==> config.mk <==
export PLATFORM = ihp-sg13g2
export DESIGN_NAME = key_debounce_events
export DESIGN_NICKNAME = d
export VERILOG_FILES = /design/src/rtl/key_debounce_events.sv
export SDC_FILE = /design/constraint.sdc
export NUM_CORES = 1
export LEC_CHECK = 0
export BUFFER_PORTS_ARGS = -buffer_cell sg13g2_buf_2
export CORE_UTILIZATION = 58
export DETAILED_ROUTE_END_ITERATION = 7
export GPL_ROUTABILITY_DRIVEN = 0
export PLACE_DENSITY = 0.92
export SLEW_MARGIN = 40
export SYNTH_ARGS = -nofsm -noshare
export SYNTH_HDL_FRONTEND = slang
export SYNTH_SLANG_ARGS = --single-unit
==> constraint.sdc <==
create_clock -name clk_i -period 1.8 [get_ports clk_i]
set_input_delay 0.18 -clock clk_i [delete_from_list [all_inputs] [get_ports clk_i]]
set_output_delay 0.18 -clock clk_i [all_outputs]
set_load 0.05 [all_outputs]
==> src/rtl/key_debounce_events.sv <==
// Keypad conditioner: 2-FF sync, tick-based debounce, press/release pulses and a 1-entry valid/ack event register.
// Optional auto-repeat is built when KEY_REPEAT_EN is defined.
module key_debounce_events #(
  parameter int NUM_KEYS           = 7,
  parameter int ACTIVE_LOW         = 1,
  parameter int TICK_DIV           = 12090,
  parameter int DEBOUNCE_TICKS     = 5,
  parameter int REPEAT_DELAY_TICKS = 500,
  parameter int REPEAT_RATE_TICKS  = 100
) (
  input  logic                clk_i,
  input  logic                rst_i,
  input  logic [NUM_KEYS-1:0] key_raw_i,
  output logic [NUM_KEYS-1:0] key_level_o,
  output logic [NUM_KEYS-1:0] key_press_o,
  output logic [NUM_KEYS-1:0] key_release_o,
  output logic                evt_valid_o,
  output logic [5:0]          evt_code_o,
  input  logic                evt_ack_i,
  output logic                evt_overflow_o
);
  localparam int CW = $clog2(DEBOUNCE_TICKS + 1);
  localparam int TW = $clog2(TICK_DIV);
  localparam logic [CW-1:0] CNT_LAST  = CW'(DEBOUNCE_TICKS - 1);
  localparam logic [TW-1:0] TICK_LAST = TW'(TICK_DIV - 1);
  // Raw level of a released key; the synchroniser resets here so reset never looks like a press.
  localparam logic [NUM_KEYS-1:0] RAW_IDLE = (ACTIVE_LOW != 0) ? '1 : '0;

  logic [NUM_KEYS-1:0]         sync1_q, sync2_q, s;
  logic [TW-1:0]               tick_cnt_q, tick_cnt_d;
  logic                        tick;
  logic [NUM_KEYS-1:0][CW-1:0] cnt_q, cnt_d;
  logic [NUM_KEYS-1:0]         lvl_q, lvl_d, press_q, press_d, release_q, release_d;
  logic [NUM_KEYS-1:0]         press_pend_q, press_pend_d, rel_pend_q, rel_pend_d;
  logic [NUM_KEYS-1:0]         press_set, press_clr, rel_clr, sel_oh, rep_pulse, rep_pend;
  logic                        ovf_q, ovf_d, evt_valid_q, evt_valid_d, load_en;
  logic [5:0]                  evt_code_q, evt_code_d;
  logic                        sel_vld, sel_press, sel_rep;
  logic [3:0]                  sel_idx;

  assign s    = sync2_q ^ RAW_IDLE;
  assign tick = (tick_cnt_q == TICK_LAST);

  always_comb begin
    tick_cnt_d = tick ? '0 : tick_cnt_q + 1'b1;
    cnt_d      = cnt_q;
    lvl_d      = lvl_q;
    for (int i = 0; i < NUM_KEYS; i++) begin
      if (s[i] == lvl_q[i]) begin
        cnt_d[i] = '0;
      end else if (tick) begin
        if (cnt_q[i] == CNT_LAST) begin
          lvl_d[i] = ~lvl_q[i];
          cnt_d[i] = '0;
        end else begin
          cnt_d[i] = cnt_q[i] + 1'b1;
        end
      end
    end
    press_d   = lvl_d & ~lvl_q;
    release_d = ~lvl_d & lvl_q;
  end

`ifdef KEY_REPEAT_EN
  localparam int RMAX = (REPEAT_DELAY_TICKS > REPEAT_RATE_TICKS) ? REPEAT_DELAY_TICKS : REPEAT_RATE_TICKS;
  localparam int HW   = $clog2(RMAX + 1);
  localparam logic [HW-1:0] DELAY_LAST = HW'(REPEAT_DELAY_TICKS - 1);
  localparam logic [HW-1:0] RATE_LAST  = HW'(REPEAT_RATE_TICKS - 1);

  logic [NUM_KEYS-1:0][HW-1:0] hold_q, hold_d;
  logic [NUM_KEYS-1:0]         phase_q, phase_d, rep_q, rep_d, rep_pend_q, rep_pend_d;

  // phase_q=0 waits out the initial delay, phase_q=1 runs at the repeat rate.
  always_comb begin
    hold_d  = hold_q;
    phase_d = phase_q;
    rep_d   = '0;
    for (int i = 0; i < NUM_KEYS; i++) begin
      if (!lvl_q[i]) begin
        hold_d[i]  = '0;
        phase_d[i] = 1'b0;
      end else if (tick) begin
        if (hold_q[i] == (phase_q[i] ? RATE_LAST : DELAY_LAST)) begin
          rep_d[i]   = 1'b1;
          hold_d[i]  = '0;
          phase_d[i] = 1'b1;
        end else begin
          hold_d[i] = hold_q[i] + 1'b1;
        end
      end
    end
    rep_pend_d = (rep_pend_q & ~press_clr) | rep_q;
  end

  always_ff @(posedge clk_i) begin
    if (rst_i) begin
      hold_q     <= '0;
      phase_q    <= '0;
      rep_q      <= '0;
      rep_pend_q <= '0;
    end else begin
      hold_q     <= hold_d;
      phase_q    <= phase_d;
      rep_q      <= rep_d;
      rep_pend_q <= rep_pend_d;
    end
  end

  assign rep_pulse = rep_q;
  assign rep_pend  = rep_pend_q;
`else
  logic unused_rep_cfg;
  assign unused_rep_cfg = (REPEAT_DELAY_TICKS > 0) ^ (REPEAT_RATE_TICKS > 0);
  assign rep_pulse      = '0;
  assign rep_pend       = '0;
`endif

  // Releases are scanned first so any pending press overrides them.
  always_comb begin
    sel_vld   = 1'b0;
    sel_press = 1'b0;
    sel_rep   = 1'b0;
    sel_idx   = '0;
    sel_oh    = '0;
    for (int i = NUM_KEYS - 1; i >= 0; i--) begin
      if (rel_pend_q[i]) begin
        sel_vld   = 1'b1;
        sel_idx   = 4'(i);
        sel_oh    = '0;
        sel_oh[i] = 1'b1;
      end
    end
    for (int i = NUM_KEYS - 1; i >= 0; i--) begin
      if (press_pend_q[i]) begin
        sel_vld   = 1'b1;
        sel_press = 1'b1;
        sel_rep   = rep_pend[i];
        sel_idx   = 4'(i);
        sel_oh    = '0;
        sel_oh[i] = 1'b1;
      end
    end
  end

  always_comb begin
    load_en      = ~evt_valid_q | evt_ack_i;
    press_set    = press_q | rep_pulse;
    press_clr    = (load_en & sel_vld & sel_press)  ? sel_oh : '0;
    rel_clr      = (load_en & sel_vld & ~sel_press) ? sel_oh : '0;
    press_pend_d = (press_pend_q & ~press_clr) | press_set;
    rel_pend_d   = (rel_pend_q & ~rel_clr) | release_q;
    ovf_d        = ovf_q | (|(press_set & press_pend_q & ~press_clr))
                         | (|(release_q & rel_pend_q & ~rel_clr));
    evt_valid_d  = evt_valid_q;
    evt_code_d   = evt_code_q;
    if (load_en) begin
      evt_valid_d = sel_vld;
      if (sel_vld) evt_code_d = {sel_rep, sel_press, sel_idx};
    end
  end

  always_ff @(posedge clk_i) begin
    if (rst_i) begin
      sync1_q      <= RAW_IDLE;
      sync2_q      <= RAW_IDLE;
      tick_cnt_q   <= '0;
      cnt_q        <= '0;
      lvl_q        <= '0;
      press_q      <= '0;
      release_q    <= '0;
      press_pend_q <= '0;
      rel_pend_q   <= '0;
      ovf_q        <= 1'b0;
      evt_valid_q  <= 1'b0;
      evt_code_q   <= '0;
    end else begin
      sync1_q      <= key_raw_i;
      sync2_q      <= sync1_q;
      tick_cnt_q   <= tick_cnt_d;
      cnt_q        <= cnt_d;
      lvl_q        <= lvl_d;
      press_q      <= press_d;
      release_q    <= release_d;
      press_pend_q <= press_pend_d;
      rel_pend_q   <= rel_pend_d;
      ovf_q        <= ovf_d;
      evt_valid_q  <= evt_valid_d;
      evt_code_q   <= evt_code_d;
    end
  end

  assign key_level_o    = lvl_q;
  assign key_press_o    = press_q;
  assign key_release_o  = release_q;
  assign evt_valid_o    = evt_valid_q;
  assign evt_code_o     = evt_code_q;
  assign evt_overflow_o = ovf_q;
endmodule
* Word-level counts from Yosys, hierarchy flattened
Cells that the tools add are included.
Word-level totals: bits in registers 91, input port bits 10
Cells by class: add/sub/neg operators 8, equality and inequality tests 15, muxes and demuxes 79, bitwise gates (word level) 30, reduce and logical (&&, ||, !) cells 11
Operator list (number):
- two-way mux 7 bit | 16
- bitwise AND 7 bit | 8
- two-way mux 4 bit | 13
- two-way mux 1 bit | 42
- inverter 7 bit | 5
- two-way mux 3 bit | 8
- adder 3 x 1 -> 3 bit (second input constant) | 7
- == test 3 bit (second input constant) | 7
- OR reduction 2 bit | 8
- adder 14 x 1 -> 14 bit (second input constant) | 1
- == test 14 bit (second input constant) | 1
- bitwise OR 7 bit | 2
- OR reduction 7 bit | 2
- inverter 1 bit | 9
- == test 1 bit | 7
- bitwise AND 1 bit | 3
- bitwise OR 1 bit | 3
- AND reduction 2 bit | 1

* Logic depth before layout (Yosys ltp)
Gate-level depths: netlist of run 1.
depth in word-level cells 22, mapped depth 8, depth with buffers taken out 6

* Worst setup path after synthesis of run 1
No wires, ideal clock.
path type register -> register, start reg evt_valid_q, in the netlist evt_valid_o, end reg ovf_q, in the netlist evt_overflow_o, library setup time 0.126 ns, arrival 1.092 ns, data required time 1.674 ns, setup slack 0.582 ns, stages on the path, launching flop included 8, clock period less this slack 1.218 ns, cell sequence dfrbpq_1 > nor2b_1 > buf_1 > nor3_1 > nor2b_1 > a221oi_1 > and4_1 > a21oi_2
Between the ends: longest elaborated chain between the ends 10
RTL lines:
- from (decl) | line 36 | logic ovf_q, ovf_d, evt_valid_q, evt_valid_d, load_en;
- from (signal assigned) | line 187 | evt_valid_q <= evt_valid_d;
- inverter 1 bit * | line 146 | load_en = ~evt_valid_q | evt_ack_i;
- bitwise OR 1 bit * | line 146
- bitwise AND 1 bit * | line 148, 149
- bitwise AND 1 bit | line 148 | press_clr = (load_en & sel_vld & sel_press) ? sel_oh : '0;
- two-way mux 7 bit | line 148
- inverter 7 bit | line 152 | ovf_d = ovf_q | (|(press_set & press_pend_q & ~press_clr))
- bitwise AND 7 bit | line 152
- OR reduction 7 bit | line 152
- bitwise OR 1 bit | line 152
- bitwise OR 1 bit * | line 153 | | (|(release_q & rel_pend_q & ~rel_clr));
- to (signal assigned) | line 186 | ovf_q <= ovf_d;
- to (decl) | line 36
Mark *: on every way between the ends. The rest lies on a longest branch, timed or not. A chain may end at the register's enable or synchronous reset.

* Worst setup path after layout of run 1
start reg tick_cnt_q[0], end reg cnt_q[20] (netlist name)
Between the ends: longest elaborated chain between the ends 1
RTL lines:
- from (decl) | line 30 | logic [TW-1:0] tick_cnt_q, tick_cnt_d;
- from (signal assigned) | line 179 | tick_cnt_q <= tick_cnt_d;
- == test 14 bit | line 42 | assign tick = (tick_cnt_q == TICK_LAST);
- to (signal assigned) | line 180 | cnt_q <= cnt_d;
- to (decl) | line 32 | logic [NUM_KEYS-1:0][CW-1:0] cnt_q, cnt_d;
No other way between the ends.

==> impl_metrics.toml, run 1 <==
[layout]
final_nets = 623
largest_register = "cnt_q"
final_area_um2 = 9426
largest_registers = "cnt_q: 21 flops, tick_cnt_q: 14 flops"
largest_reg_flops = 21
drive_gt1_share_pct = 12.32
final_cell_mix = "dfrbpq_1, tiehi, nor2_1"
area_growth_pct = 15.01
n_antenna_cell = 0

[worst_setup_path]
reg2regPathDepth = 9
crit_end = "cnt_q[20]"
rrSetupSlack_ns = 0.32
regToRegStartpoint = "tick_cnt_q[0]"
arrival_ns = 1.68
critical_path_class = "reg2reg"
r2r-end = "cnt_q[20]"
worstSetupEndpointType = "flip-flop"
required_ns = 2.01
cp_max_fo = 7
setup.worst_path.start = "tick_cnt_q[0]"
crit_path_start_kind = "flip-flop"

[placement]
hpwlAfterDp_mm = 10.02
dpl_cell_area_um2 = 8887
portBuffers = 36

[global_route]
grt_util_all_layers_pct = 7.510
grt-ovfl-total = 0
grt_start_max_net_pins = 17
antenna_found_initial = 0
grt_pass1_wl_mm = 20.82
first_global_vias = 3436

[yosys]
yosys.area.top_type = "dfrbpq_1"
yosysTopAreaCellShare_pct = 53.80
synth_area_leaders = "dfrbpq_1, a21oi_1, nor2_1"
synth_warnings = 1
synth_area_um2 = 8196
yosysSeqAreaShare_pct = 53.80
synth_seq_cells = 90
syn_area_per_cell_um2 = 17.36
synthCells = 472
yosysUniqueCellTypes = 36

[route]
drt-wirelength-per-cell_um = 20.78
dr.pass1.iters = 4
num_vias = 3561
ant_nets = 0
vias_per_cell = 5.771
drcViolationCount = 0
wl_mm = 12.82
drt_iter0_drc = 243

[timing]
rsz0062_at_grt = "false"
fin_setup_tns_ns = 0
maxSlewHeadroom_pct = 86.75
drv_fanout = 1
maxSlewViolCount = 0
fin_crit_sh_pct = 82.02
period_needed_ns = 1.476
setup_viol = 0
fmax_ghz = 0.6774
finClkSkew_ns = 0.006058
hold_viol = 0
worstMarginPinSlew_ns = 0.3323

[clocking]
htree_levels = 4
cts_root_buffer = "buf_4"
clock_latency_ns = 0.34
clk_path_buf_depth = 2
cts_buffers = 17
cts_setup_buffers = 0
clkTransAtPathRegs_ns = 0.03
tritoncts_num_sinks = 90
cts_tree = "built"

[outcome]
violations = "max-fanout violations"
outcome = "finished, violations left"

[die]
std_cell_rows = 31
design.portCount = 39
core-area_um2 = 13890
die_x_um = 153.9
die_h_um = 153.9
taps = 0
start_util_pct = 58.99
die_area_um2 = 23680

[flow_run]
cap_violations = 0

[pwr]
pwr_density_cell_nw_per_um2 = 418.7
p_leak_nw = 332.0
irDropWorstVdd_uv = 7461

[worst_hold_path]
hold_class = "in2reg"
==> what timing repair did <==
item	4_1_cts	5_1_grt
hold buffers	4	3
gates resized for setup	0	0
endpoints found under the hold margin	4	3
==> worst max-delay path: stages, from the launching register on <==
cell      delay, ns
dfrbpq_1       0.24
nand2b_1       0.14
nor4_2         0.16
nand4_1        0.13
buf_1          0.16
buf_1          0.15
buf_1          0.12
nor3_1         0.10
o21ai_1        0.08
a21oi_1        0.08
==> metrics by stage <==
step | util [%] | power [W] | setup slack, ns | hold slack [ns] | instances
6_report | 67.85 | 0.003947 | 0.3237 | 0.04937 | 617
3_3_place_gp | 63.97 | 0.002792 | 0.4215 | 0.2683 | 587
4_1_cts | 67.49 | 0.003961 | 0.3325 | 0.003030 | 614
3_5_place_dp | 63.97 | 0.002794 | 0.3438 | 0.2710 | 587
2_1_floorplan | - | 0.002780 | 0.5819 | 0.2665 | 562
5_1_grt | 67.85 | 0.004056 | 0.1838 | 0.03348 | 617
==> Yosys cell counts <==
cell type  instances
a21o_1             3
a21oi_1           45
a21oi_2            1
a221oi_1           4
a22oi_1            4
and2_1             8
and3_1             4
and4_1             3
buf_1             10
buf_2              3
buf_4             10
buf_8              8
dfrbpq_1          90
inv_1             21
nand2_1           26
nand2_2            1
nand2b_1          11
nand2b_2           2
nand3_1           14
nand4_1            5
nor2_1            55
nor2_2             1
nor2b_1           12
nor3_1            22
nor3_2            12
nor4_1             1
nor4_2             4
o21ai_1           32
or2_1             25
or2_2              2
or3_1              9
or4_1              2
tiehi              1
tielo              1
xnor2_1           12
xor2_1             8
==> per-layer routing <==
metal | GRT usage [%] | wire [um] | vias up | share of wire (%)
Metal2 | 20.57 | 7221 | 1569 | 56
Metal4 | 0.1545 | 584 | 7 | 4.6
Metal5 | 0 | 20 | - | 0.16
Metal1 | - | - | 1857 | -
Metal3 | 10.55 | 4992 | 128 | 39
==> cells by family after synthesis <==
kind of cell,share of synthesized area (%)
DFF,53.80
buffers and inverters,6.686
xor gates and xnor gates,3.542
and+or+nand+nor,25.39
other,0.1771
AOI/OAI and AO/OA,10.40
==> layout make-up <==
class | instances | area (um^2)
fillers | 639 | 4467
multi-input cells | 328 | 3224
clock inverters | 6 | 32.66
inverters | 21 | 114.3
tie cells | 92 | 667.7
clock buffers | 17 | 391.9
flip-flops and latches | 90 | 4409
repair buffers | 63 | 586.1
==> worst min-delay path by stage <==
stage | startpoint | to | slack (ns) | cells past startpoint
detailed placement | sync1_q[5] | sync2_q[5] | 0.27 | 1
finish | rst_i | key_press_o[0] | 0.05 | 2
global placement | sync1_q[2] | sync2_q[2] | 0.27 | 1
CTS | key_raw_i[2] | sync1_q[2] | 0.003 | 2
global route | rst_i | key_press_o[0] | 0.03 | 2
floorplan | sync1_q[0] | sync2_q[0] | 0.27 | 1
==> power breakdown <==
group           total, W  switching (W)  internal, W
sequential       0.00270     0.00000698      0.00269
clock            0.00117       0.000487     0.000680
combinational  0.0000795      0.0000523    0.0000271
(Power assumes the default switching activity.)
==> run 2: changes to the inputs <==
clock period = 1.38 ns   (was 1.8 ns; I/O delays follow)
==> impl_metrics.toml, run 2 (same netlist as run 1, synthesis figures left out) <==
[outcome]
outcome = "finished, violations left"
violations = "max-fanout violations"

[pwr]
p_int_w = 0.004441
p_leak_nw = 328.6
irDropWorstVdd_uv = 5097
netSwitchingFraction_pct = 14.10
sequentialPowerShare_pct = 68.2
power.share.clock_pct = 29.7
pwr-share-comb_pct = 2.1
switchingPower_w = 0.0007289
pwr_density_cell_nw_per_um2 = 539.3

[timing]
period_needed_ns = 1.306
fmax_ghz = 0.7655
setup_viol = 0
rsz0062_at_grt = "false"
fin_crit_sh_pct = 94.67
worstMarginPinSlew_ns = 0.3337
maxSlewViolCount = 0
whs_ns = 0.09904
maxSlewHeadroom_pct = 86.69
hold_viol = 0
drv_fanout = 1
finClkSkew_ns = 0.006181

[die]
taps = 0
die_h_um = 153.9
die_x_um = 153.9
start_util_pct = 58.99
design.portCount = 39
core-area_um2 = 13890
std_cell_rows = 31
die_area_um2 = 23680

[global_route]
grt-ovfl-total = 0
antenna_found_initial = 0
grt_start_max_net_pins = 17
grt_pass1_wl_mm = 22.49
grt_util_all_layers_pct = 8.278
first_global_vias = 3616

[clocking]
tritoncts_num_sinks = 90
clock_latency_ns = 0.34
cts_buffers = 17
cts_root_buffer = "buf_4"
clk_path_buf_depth = 2
cts_tree = "built"
htree_levels = 4
clkTransAtPathRegs_ns = 0.04

[route]
drt_iter0_drc = 257
vias_per_cell = 5.922
metal2_length_mm = 7.699
drcViolationCount = 0
dr.pass1.iters = 4
metal3_length_mm = 5.237
num_vias = 3725
drt-wirelength-per-cell_um = 21.83
wl_metal4_um = 786
wl_mm = 13.73
ant_nets = 0

[layout]
final_util_pct = 69.00
largest_reg_flops = 21
final_nets = 635
largest_registers = "cnt_q: 21 flops, tick_cnt_q: 14 flops"
final_cell_mix = "tiehi, dfrbpq_1, nor2_1"
n_antenna_cell = 0
largest_register = "cnt_q"
drive_gt1_share_pct = 14.63
area_growth_pct = 16.96
layout_commonest_cell = "tiehi"
final_area_um2 = 9585

[worst_setup_path]
worstPathCellList = "nand2b_2, nor4_2, nand4_1, buf_4, buf_2, nor3_1, a21oi_1, nor2_1"
regToRegStartpoint = "tick_cnt_q[12]"
cp_num_buf_inv = 2
slowest_delay_ns = 0.20
cp_max_fo = 8
required_ns = 1.59
setup.worst_path.start = "tick_cnt_q[12]"
crit_slowest_cell = "dfrbpq_1"
critical_path_class = "reg2reg"
crit_path_start_kind = "flip-flop"
arrival_ns = 1.51
crit_family = "simple AND/OR/NAND/NOR gates"
worstSetupEndpointType = "flip-flop"

[worst_hold_path]
hold_class = "in2reg"
hp-start = "evt_ack_i"

[placement]
portBuffers = 36
hpwlAfterDp_mm = 10.50
dpl_cell_area_um2 = 8978

[flow_run]
cap_violations = 0
==> run 2: cell count changes in the layout (fill, tap and decap cells not counted), sizes merged <==
| cell | previous run | this run |
|---|---|---|
| buf | 73 | 84 |
| dlygate4sd3 | 7 | 8 |
==> run 2: metal layers <==
metal / vias to the layer above / global-route usage [%] / share of wire, %
Metal3: 169 / 11.19 / 38
Metal1: 1873 / - / -
Metal5: - / 0 / 0.058
Metal2: 1681 / 23.31 / 56
Metal4: 2 / 0.1159 / 5.7
==> run 2: cell type report <==
class | count | area (um^2)
clock inverters | 6 | 32.66
inverters | 21 | 114.3
repair buffers | 75 | 707.6
fillers | 610 | 4307
tie cells | 92 | 667.7
flip-flops and latches | 90 | 4413
clock buffers | 17 | 391.9
multi-input cells | 328 | 3259
==> run 2: tightest hold or removal path: cells and delay by family <==
family	cells	cell delay, ns
compound gates	1	0.08
buf+inv	1	0.06
simple gates	1	0.12
==> run 2: path summary, 6_finish.rpt <==
| kind | end | slack, ns | cells past startpoint |
|---|---|---|---|
| worst max register to register | cnt_q[9] | 0.07 | 8 |
| worst min-delay path | evt_code_o[2] | 0.1 | 3 |
| worst max-delay path | cnt_q[9] | 0.07 | 8 |
| worst min register to register | sync2_q[5] | 0.29 | 1 |
==> run 2: power by group through the flow <==
| stage | sequential (W) | combinational [W] | clock [W] |
|---|---|---|---|
| after floorplan | 0.00356 | 0.0000696 | 0 |
| after global placement | 0.00356 | 0.0000840 | 0 |
| after detailed placement | 0.00356 | 0.0000861 | 0 |
| after CTS | 0.00352 | 0.000101 | 0.00157 |
| after global routing | 0.00352 | 0.000124 | 0.00167 |
| final | 0.00352 | 0.000109 | 0.00154 |
==> run 2: repair_timing <==
action | in CTS | in global routing
pin swaps | 0 | 2
hold buffers | 8 | 0
setup endpoints to repair | 4 | 30
resized for setup | 1 | 11
setup buffers | 1 | 0
hold endpoints to repair | 8 | 0
==> run 2: per-stage QoR <==
| step | power [W] | worst slack, ns | TNS, ns | std cells |
|---|---|---|---|---|
| after CTS | 0.005194 | 0.005511 | 0 | 629 |
| final | 0.005170 | 0.07359 | 0 | 629 |
| after global routing | 0.005320 | 0.005338 | 0 | 629 |
| after floorplan | 0.003626 | 0.1619 | 0 | 562 |
| after detailed placement | 0.003645 | -0.01122 | -0.01925 | 597 |
| after global placement | 0.003642 | 0.1167 | 0 | 597 |
==> run 3: changes to the inputs <==
CORE_UTILIZATION = 50   (was 58)
PLACE_DENSITY = 0.83   (was 0.92)
==> impl_metrics.toml, run 3 (same netlist as run 1, synthesis figures left out) <==
[flow_run]
cap_violations = 0

[placement]
portBuffers = 36
dpl_cell_area_um2 = 8970
hpwlAfterDp_mm = 10.00
dp_slack_ns = 0.005419
place_inst = 597

[die]
die_x_um = 163.0
start_util_pct = 51.46
core-area_um2 = 15930
taps = 0
die_h_um = 163.0
die_area_um2 = 26580
std_cell_rows = 33
design.portCount = 39

[worst_setup_path]
cp_max_fo = 8
regToRegStartpoint = "tick_cnt_q[2]"
critical_path_class = "reg2reg"
worstSetupEndpointType = "flip-flop"
arrival_ns = 1.49
crit_path_start_kind = "flip-flop"
reg2regPathDepth = 7
required_ns = 1.59
rrSetupSlack_ns = 0.10
r2r-end = "key_level_o[1]"

[layout]
layout_commonest_cell = "tiehi"
fill_cells = 844
final_nets = 640
final_area_um2 = 9611
largest_register = "cnt_q"
final_util_pct = 60.34
layout.cells.non_filler = 634
largest_registers = "cnt_q: 21 flops, tick_cnt_q: 14 flops"
largest_reg_flops = 21
final_cell_mix = "tiehi, dfrbpq_1, nor2_1"
area_growth_pct = 17.27
n_antenna_cell = 0
drive_gt1_share_pct = 14.35

[worst_hold_path]
hold_class = "in2reg"
hp-start = "rst_i"
holdPathStages = 3
min_to = "key_press_o[1]"

[timing]
drv_fanout = 1
setup_viol = 0
fmax_ghz = 0.7813
fin_crit_sh_pct = 92.75
maxSlewHeadroom_pct = 86.28
maxSlewViolCount = 0
finalWorstSetupSlack_ns = 0.1001
hold_viol = 0
worstMarginPinSlew_ns = 0.3440
finClkSkew_ns = 0.005097
period_needed_ns = 1.280

[route]
drt_iter0_drc = 247
ant_nets = 0
wl_mm = 13.11
dr.pass1.iters = 4
drcViolationCount = 0
num_vias = 3541
vias_per_cell = 5.585
drt-wirelength-per-cell_um = 20.68

[clocking]
clk_path_buf_depth = 2
clock_latency_ns = 0.34
cts_root_buffer = "buf_4"
clkTransAtPathRegs_ns = 0.04
htree_levels = 4
cts_buffers = 17
cts_tree = "built"
tritoncts_num_sinks = 90

[outcome]
outcome = "finished, violations left"
violations = "max-fanout violations"

[global_route]
first_global_vias = 3481
grt_pass1_wl_mm = 21.21
antenna_found_initial = 0
grt_start_max_net_pins = 17
grt_util_all_layers_pct = 6.955
grt-ovfl-total = 0

[pwr]
pwr_density_cell_nw_per_um2 = 538.2
p_leak_nw = 439.9
irDropWorstVdd_uv = 7117
run 3: cell types whose count changed in the layout (fill, tap and decap cells not counted), sizes merged:
cell | previous run | this run
buf | 84 | 90
dlygate4sd3 | 8 | 7
run 3: layout make-up:
cell class | count | area [um^2] | share of cell area (%)
clock buffer | 17 | 391.9 | 4.078
clock inverter | 6 | 32.66 | 0.3398
inverter | 21 | 114.3 | 1.189
multi-input combinational | 328 | 3259 | 33.91
sequential | 90 | 4411 | 45.89
tie | 92 | 667.7 | 6.947
timing repair buffer | 80 | 734.8 | 7.646
run 3: report_power, final:
part / internal (W) / switching (W)
clock: 0.000888 / 0.000652
sequential: 0.00351 / 0.00000959
combinational: 0.0000399 / 0.0000692
run 3: per-layer routing:
| layer | track usage, % | up-vias | routed length (um) |
|---|---|---|---|
| Metal1 | - | 1882 | - |
| Metal2 | 18.82 | 1556 | 7409 |
| Metal3 | 9.940 | 103 | 5151 |
| Metal4 | 0.06894 | 0 | 551 |
| Metal5 | 0 | - | 0 |
run 3: how the worst max path moves through the flow:
stage,endpoint,start,cells past startpoint,slack (ns)
floorplan,evt_overflow_o,evt_valid_o,7,0.16
global placement,cnt_q[17],tick_cnt_q[0],8,0.12
detailed placement,cnt_q[14],tick_cnt_q[0],8,0.005
CTS,cnt_q[14],tick_cnt_q[6],8,0.03
global route,cnt_q[3],tick_cnt_q[12],9,-0.02
finish,key_level_o[1],tick_cnt_q[2],7,0.10
run 3: worst max-delay path, stage by stage, from the launching register on:
cell	delay [ns]
dfrbpq_1	0.20
or2_1	0.14
nor4_2	0.16
nand4_1	0.13
buf_4	0.12
buf_1	0.14
or3_1	0.18
a21oi_1	0.08
run 3: what timing repair did:
item | in CTS | in global routing
hold buffers | 7 | 0
setup buffers | 2 | 5
pin swaps | 0 | 4
endpoints found under the setup margin | 1 | 30
endpoints found under the hold margin | 7 | 0
gates resized for setup | 0 | 11
run 3: metrics by stage:
step	hold slack (ns)	setup TNS, ns	power [W]
floorplan	0.2432	0	0.003626
global placement	0.2685	0	0.003644
detailed placement	0.2689	0	0.003647
CTS	0.07654	0	0.005203
global route	0.05509	-0.01622	0.005328
finish	0.08416	0	0.005172
